===== src/rtl/store_pkg.sv =====
// Shared definitions for the store unit: store opcodes, FSM states and the
// lane-encoded queue entry format.
package store_pkg;

  typedef enum logic [1:0] {
    OP_SW  = 2'b00,
    OP_SH  = 2'b01,
    OP_SB  = 2'b10,
    OP_ILL = 2'b11
  } st_op_e;

  typedef enum logic {
    S_IDLE  = 1'b0,
    S_ISSUE = 1'b1
  } state_e;

  // Entries keep only the word index; the byte offset is folded into be.
  typedef struct packed {
    logic [29:0] waddr;
    logic [31:0] wdata;
    logic [3:0]  be;
  } entry_t;

endpackage


===== src/rtl/store_align.sv =====
// Store lane encoder: byte enables, replicated write data and the
// misaligned/illegal flag for one store request.
module store_align
  import store_pkg::*;
(
  input  logic [1:0]  op,
  input  logic [1:0]  addr_lo,
  input  logic [31:0] data,
  output logic [3:0]  be,
  output logic [31:0] wdata,
  output logic        err
);

  always_comb begin
    be    = 4'b0000;
    wdata = 32'h0;
    err   = 1'b0;
    case (st_op_e'(op))
      OP_SW: begin
        be    = 4'b1111;
        wdata = data;
        err   = (addr_lo != 2'b00);
      end
      OP_SH: begin
        be    = addr_lo[1] ? 4'b1100 : 4'b0011;
        wdata = {2{data[15:0]}};
        err   = addr_lo[0];
      end
      OP_SB: begin
        be    = 4'b0001 << addr_lo;
        wdata = {4{data[7:0]}};
      end
      default: err = 1'b1;
    endcase
  end

endmodule


===== src/rtl/store_unit.sv =====
// Store unit: lane-encodes MEM-stage stores into a small FIFO and issues
// them to data memory one at a time with a req/ack handshake.
//
// state   | meaning
// S_IDLE  | queue empty, mem_req low
// S_ISSUE | mem_req high, head entry presented until mem_ack
module store_unit
  import store_pkg::*;
#(
  parameter int DEPTH = 2
) (
  input  logic        clk,
  input  logic        reset,
  input  logic        st_valid,
  output logic        st_ready,
  input  logic [1:0]  st_op,
  input  logic [31:0] st_addr,
  input  logic [31:0] st_data,
  output logic        st_err,
  output logic        mem_req,
  output logic [31:0] mem_addr,
  output logic [31:0] mem_wdata,
  output logic [3:0]  mem_be,
  input  logic        mem_ack,
  output logic        idle
);

  localparam int PTR_W = (DEPTH > 1) ? $clog2(DEPTH) : 1;
  localparam int CNT_W = PTR_W + 1;
  localparam logic [CNT_W-1:0] CNT_FULL = CNT_W'(DEPTH);
  localparam logic [CNT_W-1:0] CNT_ONE  = CNT_W'(1);
  localparam logic [PTR_W-1:0] PTR_ONE  = PTR_W'(1);

  entry_t            q_q [DEPTH];
  entry_t            q_d [DEPTH];
  logic [PTR_W-1:0]  wr_ptr_q, wr_ptr_d;
  logic [PTR_W-1:0]  rd_ptr_q, rd_ptr_d;
  logic [CNT_W-1:0]  cnt_q, cnt_d;
  logic              st_err_q, st_err_d;
  state_e            state_q, state_d;

  logic [3:0]  al_be;
  logic [31:0] al_wdata;
  logic        al_err;
  logic        hs, push, pop;
  entry_t      new_entry, head;

  store_align u_align (
    .op      (st_op),
    .addr_lo (st_addr[1:0]),
    .data    (st_data),
    .be      (al_be),
    .wdata   (al_wdata),
    .err     (al_err)
  );

  // No bypass: a pop this cycle does not free a slot until the next one.
  assign st_ready = !reset && (cnt_q != CNT_FULL);
  assign hs       = st_valid && st_ready;
  assign push     = hs && !al_err;
  assign pop      = (state_q == S_ISSUE) && mem_ack;

  assign new_entry = '{waddr: st_addr[31:2], wdata: al_wdata, be: al_be};
  assign head      = q_q[rd_ptr_q];

  always_comb begin
    q_d      = q_q;
    wr_ptr_d = wr_ptr_q;
    rd_ptr_d = rd_ptr_q;
    cnt_d    = cnt_q;
    st_err_d = hs && al_err;
    if (push) begin
      q_d[wr_ptr_q] = new_entry;
      wr_ptr_d      = wr_ptr_q + PTR_ONE;
    end
    if (pop) begin
      rd_ptr_d = rd_ptr_q + PTR_ONE;
    end
    case ({push, pop})
      2'b10:   cnt_d = cnt_q + CNT_ONE;
      2'b01:   cnt_d = cnt_q - CNT_ONE;
      default: cnt_d = cnt_q;
    endcase
  end

  always_ff @(posedge clk or posedge reset) begin
    if (reset) begin
      for (int i = 0; i < DEPTH; i++) begin
        q_q[i] <= '0;
      end
      wr_ptr_q <= '0;
      rd_ptr_q <= '0;
      cnt_q    <= '0;
      st_err_q <= 1'b0;
    end else begin
      q_q      <= q_d;
      wr_ptr_q <= wr_ptr_d;
      rd_ptr_q <= rd_ptr_d;
      cnt_q    <= cnt_d;
      st_err_q <= st_err_d;
    end
  end

  always_ff @(posedge clk or posedge reset) begin
    if (reset) begin
      state_q <= S_IDLE;
    end else begin
      state_q <= state_d;
    end
  end

  always_comb begin
    state_d = state_q;
    case (state_q)
      S_IDLE: begin
        if (push) state_d = S_ISSUE;
      end
      S_ISSUE: begin
        if (pop && !push && (cnt_q == CNT_ONE)) state_d = S_IDLE;
      end
      default: state_d = S_IDLE;
    endcase
  end

  always_comb begin
    mem_req   = (state_q == S_ISSUE);
    mem_addr  = 32'h0;
    mem_wdata = 32'h0;
    mem_be    = 4'b0000;
    if (mem_req) begin
      mem_addr  = {head.waddr, 2'b00};
      mem_wdata = head.wdata;
      mem_be    = head.be;
    end
  end

  assign st_err = st_err_q;
  assign idle   = (cnt_q == '0) && !mem_req;

endmodule


===== config.mk =====
export PLATFORM = ihp-sg13g2
export DESIGN_NAME = store_unit
export DESIGN_NICKNAME = d
export VERILOG_FILES = /design/src/rtl/store_pkg.sv /design/src/rtl/store_align.sv /design/src/rtl/store_unit.sv
export SDC_FILE = /design/constraint.sdc
export NUM_CORES = 1
export LEC_CHECK = 0
export ABC_CLOCK_PERIOD_IN_PS = 3150
export BUFFER_PORTS_ARGS = -buffer_cell sg13g2_buf_1
export CELL_PAD_IN_SITES_DETAIL_PLACEMENT = 1
export CELL_PAD_IN_SITES_GLOBAL_PLACEMENT = 1
export CORE_AREA = 22 22 202 205
export CTS_BUF_LIST = sg13g2_buf_16
export DETAILED_ROUTE_END_ITERATION = 10
export DIE_AREA = 0 0 224 227
export PLACE_DENSITY_LB_ADDON = 0.1
export SYNTH_ARGS = -nofsm -noshare
export SYNTH_HDL_FRONTEND = slang
export SYNTH_SLANG_ARGS = --single-unit

===== constraint.sdc =====
create_clock -name clk -period 3.15 [get_ports clk]
set_input_delay 0.63 -clock clk [delete_from_list [all_inputs] [get_ports clk]]
set_output_delay 0.63 -clock clk [all_outputs]
set_load 0.01 [all_outputs]

-- After elaboration in Yosys (flattened, before gate mapping)
Index checks and enable logic that the tools add are counted.
W data, S select, Z words.
- $add $sub $neg: 4
- equal/unequal tests: 6
- bitwise gates (word level): 3
- magnitude comparators: 3
- shift-type cells: 1
- reduce and logical (&&, ||, !) cells: 17
- muxes and demuxes: 17
- operator list (operator ; count):
    $mux W66 ; 4
    $bwmux W132 ; 1
    $pmux W32 S3 ; 1
    $demux W66 S1 ; 1
    $mux W32 ; 2
    $pmux W4 S3 ; 1
    $logic_and A1 B1 Y1 ; 9
    $mux W4 ; 2
    $eq A2 B1 Y1 const B ; 3
    $eq A2 B2 Y1 const B ; 2
    $ge A2 B2 Y1 const B ; 2
    $logic_not A1 Y1 ; 4
    $logic_not A2 Y1 ; 2
    $not A1 Y2 ; 2
    $pmux W2 S2 ; 1
    $reduce_bool A2 Y1 ; 2
    $shl A1 B2 Y4 const A ; 1
    $pmux W1 S3 ; 1
    $add A1 B1 Y1 const B ; 2
    $add A2 B1 Y2 const B ; 1
    $lt A2 B1 Y1 const B ; 1
    $mux W1 ; 2
    $ne A2 B2 Y1 const B ; 1
    $pmux W1 S2 ; 1
    2 further kinds ; 2
- input port bits: 70
- bits in registers: 138

-- Logic depth before layout (Yosys ltp)
Gate-level depths: netlist (run 1).
- word-level depth: 9
- gate-level depth with buffers: 8

-- Hierarchy
A second synthesis (run 1) with hierarchy kept.
- cells, all modules: 569
- area total of the unflattened synthesis: 13000.1 um^2
- modules (own cells, without submodules) (module ; sequential area each (um^2) ; area an instance (um^2) ; cells an instance ; instances):
    store_unit ; 6760.5 ; 12022.2 ; 465 ; 1
    store_align ; 0.0 ; 978.0 ; 104 ; 1

-- Worst setup path before layout (run 1)
Ideal clock, no wire load.
- path kind: input to register
- start point: input st_op[1]
- end point: register q_q[12] in the netlist's numbering
- buffers on the path: 3
- stages: 7
- setup time: 122 ps
- arrival: 1415 ps
- required time: 3028 ps
- slack: 1613 ps
- path through: buf_8 nor2_1 a21oi_2 nor3_2 buf_8 buf_16 mux2_1
- word-level cells in the longest chain between the ends: 4
- elaborated cells between the ends (all ways): 8
- RTL lines (item ; line ; source):
    start: declaration ; store_unit.sv:16 ; input logic [1:0] st_op,
    $eq A2 B2 Y1 (tied with other cells) ; store_align.sv:18 ; case (st_op_e'(op))
    $pmux W1 S3 ; store_align.sv:18 ;
    $logic_not A1 Y1 ; store_unit.sv:60 ; assign push = hs && !al_err;
    $logic_and A1 B1 Y1 ; store_unit.sv:60 ;
    end signal: assignment ; store_unit.sv:96 ; q_q <= q_d;
    end: declaration ; store_unit.sv:34 ; entry_t q_q [DEPTH];
Several ways; a longest one is shown, not always the timed one.
A chain may end at the register's enable or synchronous reset.

-- Worst setup path in the final report (run 1)
- start point: register rd_ptr_q
- end point: output mem_wdata[17]
- word-level cells in the longest chain between the ends: 5
- RTL lines (item ; line ; source):
    start: declaration ; store_unit.sv:37 ; logic [PTR_W-1:0] rd_ptr_q, rd_ptr_d;
    start signal: assignment ; store_unit.sv:98 ; rd_ptr_q <= rd_ptr_d;
    $not A1 Y2 (implied by the code) ; store_unit.sv:64 ; assign head = q_q[rd_ptr_q];
    $mux W66 (implied by the code) (3 in a row) ; store_unit.sv:64 ;
    $mux W32 ; store_unit.sv:130 ; if (mem_req) begin
    end: declaration ; store_unit.sv:22 ; output logic [31:0] mem_wdata,
Every way passes these cells. The select of a mux whose other input is x is not followed.

==> results.sh, run 1 <==
export IMPL_viasPerCell=6.09
export IMPL_finalCriticalPeriod_ns=2.16
export IMPL_clk_pin_slew_ns=0.02
export IMPL_crit_end="mem_wdata[17]"
export IMPL_syn_to_final_growth_pct=24.4
export IMPL_wl_per_cell_um=34.4
export IMPL_p_leak_uw=1.11
export IMPL_hpwl_um=21500
export IMPL_grt_max_degree=17
export IMPL_dr_pass1_iters=5
export IMPL_use_metal3_pct=11.9
export IMPL_synth_area_per_cell_sq_um=22.6
export IMPL_wirelength_um=27500
export IMPL_grt_use_total_pct=7.34
export IMPL_reg2reg_depth=7
export IMPL_cp_startpoint="rd_ptr_q"
export IMPL_cts_resized=0
export IMPL_p_per_area_mw_per_mm2=549
export IMPL_setup_viol_count_final=0
export IMPL_netlist_area_sq_mm=0.0128
export IMPL_metal2_length_um=14600
export IMPL_die_width_um=224
export IMPL_timing_fmax_mhz=463
export IMPL_fin_skew_ns=0.0152
export IMPL_start_util_pct=39.2
export IMPL_h_tree_depth=5
export IMPL_grt_use_metal4_pct=0
export IMPL_reg2reg_to="q_q[88]"
export IMPL_coreArea_sq_mm=0.0326
export IMPL_syn_instance_count=566
export IMPL_grt_busiest_layer="Metal2"
export IMPL_cts_inserted_buffers=49
export IMPL_yosysWarningCount=1
export IMPL_vias=4858
export IMPL_antenna_found_initial=0
export IMPL_io_pins=142
export IMPL_rrSetupSlack_ns=1.41
export IMPL_grt_pass1_vias=5670
export IMPL_r2r_start="cnt_q[0]"
export IMPL_initialDrtViolationCount=116
export IMPL_row_count=48
export IMPL_tapCellCount=0
export IMPL_synth_seq_cells=138
export IMPL_run_status="finished with violations"
export IMPL_cts_tree="built"
export IMPL_ys_seq_area_share_pct=52.9
export IMPL_drive_gt1_share_pct=7.14
export IMPL_num_nets_final=860
export IMPL_drv_fanout=1
export IMPL_multi_input_area_sq_mm=0.00522
export IMPL_worstHoldPathType="reg2reg"
export IMPL_wl_metal3_um=12700
export IMPL_io_buffers=139
export IMPL_grt_use_metal2_pct=18.1
export IMPL_timing_worst_setup_path_type="reg2out"
export IMPL_dieArea_sq_mm=0.0508
export IMPL_overflow=0
export IMPL_pre_cts_ws_ns=0.896
export IMPL_fillCellCount=2028
export IMPL_cp_max_fo=8
export IMPL_startpoint_type="flop"
export IMPL_min_period_over_period_pct=68.6
export IMPL_synth_cell_types=23
export IMPL_drcViolationCount=0
export IMPL_die_height_um=227
export IMPL_finalHoldViolCount=0
export IMPL_crit_required_ns=2.52
export IMPL_grt_setup_unrepaired="no"
export IMPL_clock_sinks=138
export IMPL_tightest_slew_ns=0.277
export IMPL_final_antenna_net_count=0
export IMPL_slew_headroom_pct=89.0
export IMPL_hold_buffers=0
export IMPL_antenna_cells=0
export IMPL_post_cts_repair_setup_buffers=0
export IMPL_slew_viol_final=0
export IMPL_end_kind="output pin"
export IMPL_ir_drop_mv=5.38
export IMPL_grt_pass1_wl_um=42200
export IMPL_crit_arrival_ns=1.53
export IMPL_cts_root_buf="buf_16"
export IMPL_final_setup_worst_slack_ns=0.990
export IMPL_wl_metal4_um=186
export IMPL_seq_area_sq_mm=0.00676
export IMPL_place_congestion=0.566
export IMPL_cts_buffer_depth=3
export IMPL_fin_setup_tns_ns=0
export IMPL_clkLatencyLatePin_ns=0.29
export IMPL_violations="max-fanout violations"
export IMPL_cap_violations=0
export IMPL_hold_path_depth=1
==> metal layers <==
layer / up-vias / part of all wire, %
Metal5: - / 0
Metal4: 0 / 0.68
Metal3: 33 / 46
Metal2: 2314 / 53
Metal1: 2511 / -
==> cells in the final DEF (no fill, tap or decap) <==
cell type / instances
nand2_1: 11
dfrbpq_1: 138
nor3_2: 2
tielo: 2
a221oi_1: 1
nor2_1: 6
o21ai_1: 29
a21oi_1: 18
a21oi_2: 1
buf_16: 49
nor3_1: 1
buf_2: 4
inv_1: 21
xnor2_1: 4
mux2_1: 198
a21o_1: 4
nand2b_1: 2
and3_1: 2
inv_2: 1
and2_1: 75
nor2b_1: 19
buf_1: 210
==> cell usage after synthesis <==
cell type / instances / area [sq um]
nor2b_1: 19 / 172
a21oi_2: 1 / 14.5
nor2_1: 6 / 43.5
a21oi_1: 18 / 163
tielo: 1 / 7.26
nand2b_1: 2 / 18.1
mux2_1: 198 / 3590
buf_2: 4 / 36.3
buf_16: 8 / 363
a21o_1: 4 / 50.8
buf_8: 5 / 118
buf_1: 21 / 152
nor3_2: 2 / 32.7
xnor2_1: 4 / 58.1
buf_4: 4 / 58.1
nor3_1: 1 / 9.07
and3_1: 2 / 25.4
nand2_1: 11 / 79.8
and2_1: 75 / 680
o21ai_1: 29 / 263
dfrbpq_1: 138 / 6760
inv_1: 12 / 65.3
a221oi_1: 1 / 14.5
==> worst min-delay path by stage <==
stage,startpoint,end,slack [ns]
floorplan,q_q[101],q_q[101],0.30
global placement,q_q[129],q_q[129],0.31
detailed placement,q_q[114],q_q[114],0.31
CTS,q_q[44],q_q[44],0.32
global route,q_q[47],q_q[47],0.32
finish,q_q[13],q_q[13],0.31
==> sequential cells by signal (all words and copies together) (netlist names) <==
register / flops
cnt_q: 2
wr_ptr_q: 1
q_q: 132
st_err: 1
rd_ptr_q: 1
mem_req: 1
==> cell type report <==
cell class / instances / share of cell area [%]
sequential: 138 / 42.5
multi-input combinational: 373 / 32.8
clock buffer: 49 / 14.0
timing repair buffer: 214 / 9.82
inverter: 12 / 0.422
clock inverter: 10 / 0.342
tie: 2 / 0.0913
==> where the power goes <==
part           internal [uW]  total [uW]  switching [uW]
clock                   2260        3020             765
sequential              3520        3810             289
combinational           1120        1910             789
total                   6890        8740            1840
==> critical path, cell delays in order (launching register included) <==
cell and delay [ns]:
dfrbpq_1 0.31, buf_2 0.22, buf_1 0.26, mux2_1 0.22, and2_1 0.11, buf_1 0.10
==> metrics by stage <==
step                      instance area (sq um)  util [%]  hold slack [ns]  power (uW)  instances
final                                     15900      48.8            0.314        8740        798
after global placement                    13600      41.8            0.308        5720        739
after CTS                                 15900      48.8            0.317        8830        798
after detailed placement                  13600      41.8            0.309        5770        739
after floorplan                           12800         -            0.299        5180        567
after global routing                      15900      48.8            0.321        9140        798
==> logic make-up after synthesis <==
group	count (synthesis)	synth area share (%)
muxes	198	28.1
DFF	138	52.9
and+or+nand+nor	118	8.31
buffers and inverters	54	6.20
AOI/OAI and AO/OA	53	3.96
xor gates and xnor gates	4	0.454
other	1	0.0568
Note: power is estimated with default switching activity, not from simulation.
==> inputs of run 2 (changes only) <==
--- a/config.mk
+++ b/config.mk
@@ -5,7 +5,7 @@
 export SDC_FILE = /design/constraint.sdc
 export NUM_CORES = 1
 export LEC_CHECK = 0
-export ABC_CLOCK_PERIOD_IN_PS = 3150
+export ABC_CLOCK_PERIOD_IN_PS = 1900
 export BUFFER_PORTS_ARGS = -buffer_cell sg13g2_buf_1
 export CELL_PAD_IN_SITES_DETAIL_PLACEMENT = 1
 export CELL_PAD_IN_SITES_GLOBAL_PLACEMENT = 1
==> constraint.sdc (replaced) <==
create_clock -name clk -period 1.9 [get_ports clk]
set_input_delay 0.38 -clock clk [delete_from_list [all_inputs] [get_ports clk]]
set_output_delay 0.38 -clock clk [all_outputs]
set_load 0.01 [all_outputs]
==> results.sh, run 2 (synthesized netlist as in run 1, its figures left out) <==
export IMPL_row_count=48
export IMPL_wl_per_cell_um=34.5
export IMPL_instances_no_fill=810
export IMPL_tapCellCount=0
export IMPL_crit_slowest_cell="dfrbpq_2"
export IMPL_grt_max_degree=17
export IMPL_dp_cells=751
export IMPL_p_int_uw=11500
export IMPL_p_sw_uw=3080
export IMPL_largest_reg_flops=132
export IMPL_antenna_found_initial=0
export IMPL_ir_drop_mv=9.84
export IMPL_violations="max-fanout violations"
export IMPL_tightest_slew_ns=0.253
export IMPL_final_util_pct=49.2
export IMPL_run_status="finished with violations"
export IMPL_crit_arrival_ns=1.29
export IMPL_netSwitchingFraction_pct=21.2
export IMPL_dieArea_sq_mm=0.0508
export IMPL_hpwl_um=21700
export IMPL_grt_setup_unrepaired="no"
export IMPL_p_per_area_mw_per_mm2=907
export IMPL_hold_ws_ns=0.297
export IMPL_place_congestion=0.557
export IMPL_drv_fanout=1
export IMPL_regMostFlops="q_q"
export IMPL_p_leak_uw=1.10
export IMPL_dr_pass1_iters=4
export IMPL_p_comb_share_pct=22.0
export IMPL_power_frac_seq_pct=43.5
export IMPL_h_tree_depth=5
export IMPL_viasPerCell=6.06
export IMPL_clk_pin_slew_ns=0.02
export IMPL_design_area_sq_mm=0.0160
export IMPL_antenna_cells=0
export IMPL_hold_buffers=0
export IMPL_drive_gt1_share_pct=9.38
export IMPL_fin_skew_ns=0.0116
export IMPL_coreArea_sq_mm=0.0326
export IMPL_setup_viol_count_final=0
export IMPL_io_buffers=139
export IMPL_path_cells="buf_1 -> buf_1 -> mux2_1 -> and2_1 -> buf_1"
export IMPL_timing_fmax_mhz=600
export IMPL_crit_required_ns=1.52
export IMPL_fin_setup_tns_ns=0
export IMPL_post_cts_repair_setup_buffers=0
export IMPL_fillCellCount=2019
export IMPL_drcViolationCount=0
export IMPL_slew_viol_final=0
export IMPL_place_area_sq_mm=0.0137
export IMPL_min_period_over_period_pct=87.8
export IMPL_cts_root_buf="buf_16"
export IMPL_slew_headroom_pct=89.9
export IMPL_cts_resized=0
export IMPL_worstHoldPathType="in2reg"
export IMPL_cap_violations=0
export IMPL_num_nets_final=872
export IMPL_cts_inserted_buffers=49
export IMPL_finalHoldViolCount=0
export IMPL_final_antenna_net_count=0
export IMPL_timing_worst_setup_path_type="reg2out"
export IMPL_start_util_pct=39.2
export IMPL_die_width_um=224
export IMPL_grt_use_total_pct=7.39
export IMPL_io_pins=142
export IMPL_finalCriticalPeriod_ns=1.67
export IMPL_startpoint_type="flop"
export IMPL_worst_path_most_repeated_cell="buf_1"
export IMPL_cts_tree="built"
export IMPL_clock_sinks=138
export IMPL_die_height_um=227
export IMPL_clkPwrFrac_pct=34.6
export IMPL_cp_max_fo=8
export IMPL_grt_pass1_wl_um=42300
export IMPL_wirelength_um=27900
export IMPL_clkLatencyLatePin_ns=0.29
export IMPL_max_stage_delay_ns=0.25
export IMPL_final_cell_mix="buf_1, mux2_1, dfrbpq_1, and2_1, buf_16"
export IMPL_initialDrtViolationCount=145
export IMPL_overflow=0
export IMPL_syn_to_final_growth_pct=25.4
export IMPL_cts_buffer_depth=3
export IMPL_largestRegisters="q_q (132), cnt_q (2)"
export IMPL_layout_commonest_cell="buf_1"
export IMPL_vias=4905
export IMPL_end_kind="output pin"
export IMPL_grt_pass1_vias=5742
run 2: cell types whose count changed in the layout (fill, tap and decap cells not counted):
cell and change:
buf_2 +17, buf_1 -6, buf_4 +1, dfrbpq_1 -1, dfrbpq_2 +1
run 2: power by group through the flow:
stage	sequential [uW]	combinational, uW	clock [uW]
2_1_floorplan	6150	2430	0
3_3_place_gp	6300	3230	0
3_5_place_dp	6350	3260	0
4_1_cts	6340	3290	5070
5_1_grt	6440	3550	5220
6_report	6320	3190	5020
run 2: through the flow:
stage	total power [uW]	worst slack [ns]
finish	14500	0.233
global route	15200	0.103
CTS	14700	0.0864
detailed placement	9610	0.263
global placement	9530	0.289
floorplan	8590	0.108
run 2: worst paths after layout:
check | start | to | slack [ns] | cells after the start
min reg2reg | q_q[72] | q_q[72] | 0.31 | 1
max reg2reg | cnt_q[0] | q_q[124] | 0.49 | 6
min in group asynchronous | reset | q_q[49] | 0.42 | 2
max | rd_ptr_q | mem_addr[13] | 0.23 | 5
max in group asynchronous | reset | q_q[128] | 0.92 | 4
min | st_addr[30] | q_q[130] | 0.30 | 2
run 2: layout make-up:
class                      count  area (sq um)  share of cell area [%]
clock buffer                  49          2220                    13.9
clock inverter                10          54.4                   0.340
inverter                      12          67.1                   0.419
multi-input combinational    373          5220                    32.6
sequential                   138          6760                    42.2
tie                            2          14.5                  0.0906
timing repair buffer         226          1690                    10.5
run 2: routing by layer:
| metal | track usage [%] | vias up | wire [um] |
|---|---|---|---|
| Metal1 | - | 2536 | - |
| Metal2 | 18.1 | 2332 | 14800 |
| Metal3 | 12.1 | 37 | 12800 |
| Metal4 | 0 | 0 | 265 |
| Metal5 | 0 | - | 0 |
run 2: critical path, delay by kind of cell (launching register included):
family | cells | cell delay [ns]
buffers and inverters | 3 | 0.46
DFF | 1 | 0.25
muxes | 1 | 0.20
and+or+nand+nor | 1 | 0.08
==> inputs of run 3 (changes only) <==
--- a/config.mk
+++ b/config.mk
@@ -13,7 +13,7 @@
 export CTS_BUF_LIST = sg13g2_buf_16
 export DETAILED_ROUTE_END_ITERATION = 10
 export DIE_AREA = 0 0 224 227
-export PLACE_DENSITY_LB_ADDON = 0.1
+export PLACE_DENSITY = 0.8
 export SYNTH_ARGS = -nofsm -noshare
 export SYNTH_HDL_FRONTEND = slang
 export SYNTH_SLANG_ARGS = --single-unit
==> results.sh, run 3 (synthesized netlist as in run 1, its figures left out) <==
export IMPL_run_status="finished with violations"
export IMPL_crit_slowest_cell="buf_1"
export IMPL_finalHoldViolCount=0
export IMPL_ir_drop_mv=7.37
export IMPL_grt_use_metal2_pct=20.1
export IMPL_violations="max-fanout violations"
export IMPL_wl_metal4_um=160
export IMPL_hpwl_um=22400
export IMPL_grt_pass1_wl_um=44300
export IMPL_drv_fanout=1
export IMPL_start_util_pct=39.2
export IMPL_io_buffers=139
export IMPL_cts_buffer_depth=3
export IMPL_cp_max_fo=8
export IMPL_regMostFlops="q_q"
export IMPL_rrSetupSlack_ns=0.46
export IMPL_slew_viol_final=0
export IMPL_end_kind="output pin"
export IMPL_dr_pass1_iters=4
export IMPL_tapCellCount=0
export IMPL_grt_use_metal4_pct=0.0350
export IMPL_timing_fmax_mhz=576
export IMPL_grt_busiest_layer="Metal2"
export IMPL_hold_path_depth=2
export IMPL_grt_setup_unrepaired="no"
export IMPL_place_congestion=0.578
export IMPL_crit_buf_inv=3
export IMPL_clk_pin_slew_ns=0.02
export IMPL_coreArea_sq_mm=0.0326
export IMPL_tightest_slew_ns=0.246
export IMPL_grt_max_degree=17
export IMPL_design_area_sq_mm=0.0160
export IMPL_die_width_um=224
export IMPL_crit_required_ns=1.52
export IMPL_cts_inserted_buffers=49
export IMPL_holdCritStartpoint="st_addr[2]"
export IMPL_grt_pass1_vias=5744
export IMPL_use_metal3_pct=11.8
export IMPL_drcViolationCount=0
export IMPL_max_stage_delay_ns=0.25
export IMPL_timing_worst_setup_path_type="reg2out"
export IMPL_num_nets_final=870
export IMPL_p_per_area_mw_per_mm2=917
export IMPL_setup_viol_count_final=0
export IMPL_h_tree_depth=5
export IMPL_wl_per_cell_um=36.3
export IMPL_fin_skew_ns=0.0100
export IMPL_cts_root_buf="buf_16"
export IMPL_clkLatencyLatePin_ns=0.29
export IMPL_row_count=48
export IMPL_place_area_sq_mm=0.0137
export IMPL_startpoint_type="flop"
export IMPL_cts_tree="built"
export IMPL_slew_headroom_pct=90.2
export IMPL_vias=5017
export IMPL_grt_use_total_pct=7.72
export IMPL_crit_family="buffers and inverters"
export IMPL_reg2reg_depth=7
export IMPL_min_period_over_period_pct=91.3
export IMPL_antenna_cells=0
export IMPL_r2r_start="cnt_q[0]"
export IMPL_metal2_length_um=16400
export IMPL_path_cells="buf_2 -> buf_1 -> mux2_1 -> and2_1 -> buf_1"
export IMPL_worstHoldPathType="in2reg"
export IMPL_final_antenna_net_count=0
export IMPL_cap_violations=0
export IMPL_antenna_found_initial=0
export IMPL_reg2reg_to="q_q[45]"
export IMPL_viasPerCell=6.21
export IMPL_pre_cts_ws_ns=0.194
export IMPL_final_setup_worst_slack_ns=0.165
export IMPL_largestRegisters="q_q (132), cnt_q (2)"
export IMPL_layout_commonest_cell="buf_1"
export IMPL_fin_setup_tns_ns=0
export IMPL_drive_gt1_share_pct=8.79
export IMPL_worst_path_most_repeated_cell="buf_1"
export IMPL_p_leak_uw=1.10
export IMPL_die_height_um=227
export IMPL_initialDrtViolationCount=170
export IMPL_crit_arrival_ns=1.36
export IMPL_hold_ws_ns=0.300
export IMPL_largest_reg_flops=132
export IMPL_overflow=0
export IMPL_post_cts_repair_setup_buffers=0
export IMPL_final_cell_mix="buf_1, mux2_1, dfrbpq_1, and2_1, buf_16"
export IMPL_wirelength_um=29300
export IMPL_wl_metal3_um=12800
export IMPL_finalCriticalPeriod_ns=1.74
export IMPL_clock_sinks=138
export IMPL_holdPathEnd="q_q[36]"
export IMPL_syn_to_final_growth_pct=25.3
export IMPL_io_pins=142
export IMPL_dieArea_sq_mm=0.0508
## run 3: layer usage
layer,vias up,part of all wire (%)
Metal1,2534,-
Metal4,0,0.55
Metal3,31,44
Metal5,-,0
Metal2,2452,56
## run 3: timing repair
action                     CTS  global route
gates resized for setup      0             1
setup endpoints to repair    0             2
hold buffers                 0             0
## run 3: power by group
part	internal (uW)	switching [uW]
clock network	3740	1310
registers	5830	532
logic	1880	1390
total	11500	3230
## run 3: layout make-up
| type | instances | area, sq um |
|---|---|---|
| Clock inverter | 10 | 54.4 |
| Timing Repair Buffer | 224 | 1670 |
| Inverter | 12 | 67.1 |
| Clock buffer | 49 | 2220 |
| Fill cell | 2020 | 16600 |
| Tie cell | 2 | 14.5 |
| Sequential cell | 138 | 6760 |
| Multi-Input combinational cell | 373 | 5220 |
## run 3: worst max-delay path by stage
stage                     startpoint             to  slack [ns]  cells after the start
after floorplan                reset       cnt_q[0]        0.11                      1
after global placement      st_valid        q_q[45]        0.29                      8
after detailed placement       reset        q_q[44]        0.19                      8
after CTS                   rd_ptr_q  mem_wdata[31]        0.09                      5
after global routing        rd_ptr_q    mem_addr[4]        0.05                      5
final                       rd_ptr_q   mem_addr[14]        0.16                      5
## run 3: worst reg2reg max path: stages (launching register included)
cell and delay [ns]:
dfrbpq_1 0.24, nor2b_1 0.11, nand2b_1 0.16, nor3_2 0.14, buf_2 0.16, buf_2 0.16, buf_1 0.16, mux2_1 0.19
## run 3: stage by stage
stage	cells	utilization, %	total power (uW)
after floorplan	567	-	8590
after global placement	749	42.2	9490
after global routing	808	49.2	15300
final	808	49.2	14700
after detailed placement	749	42.2	9650
after CTS	808	49.1	14800
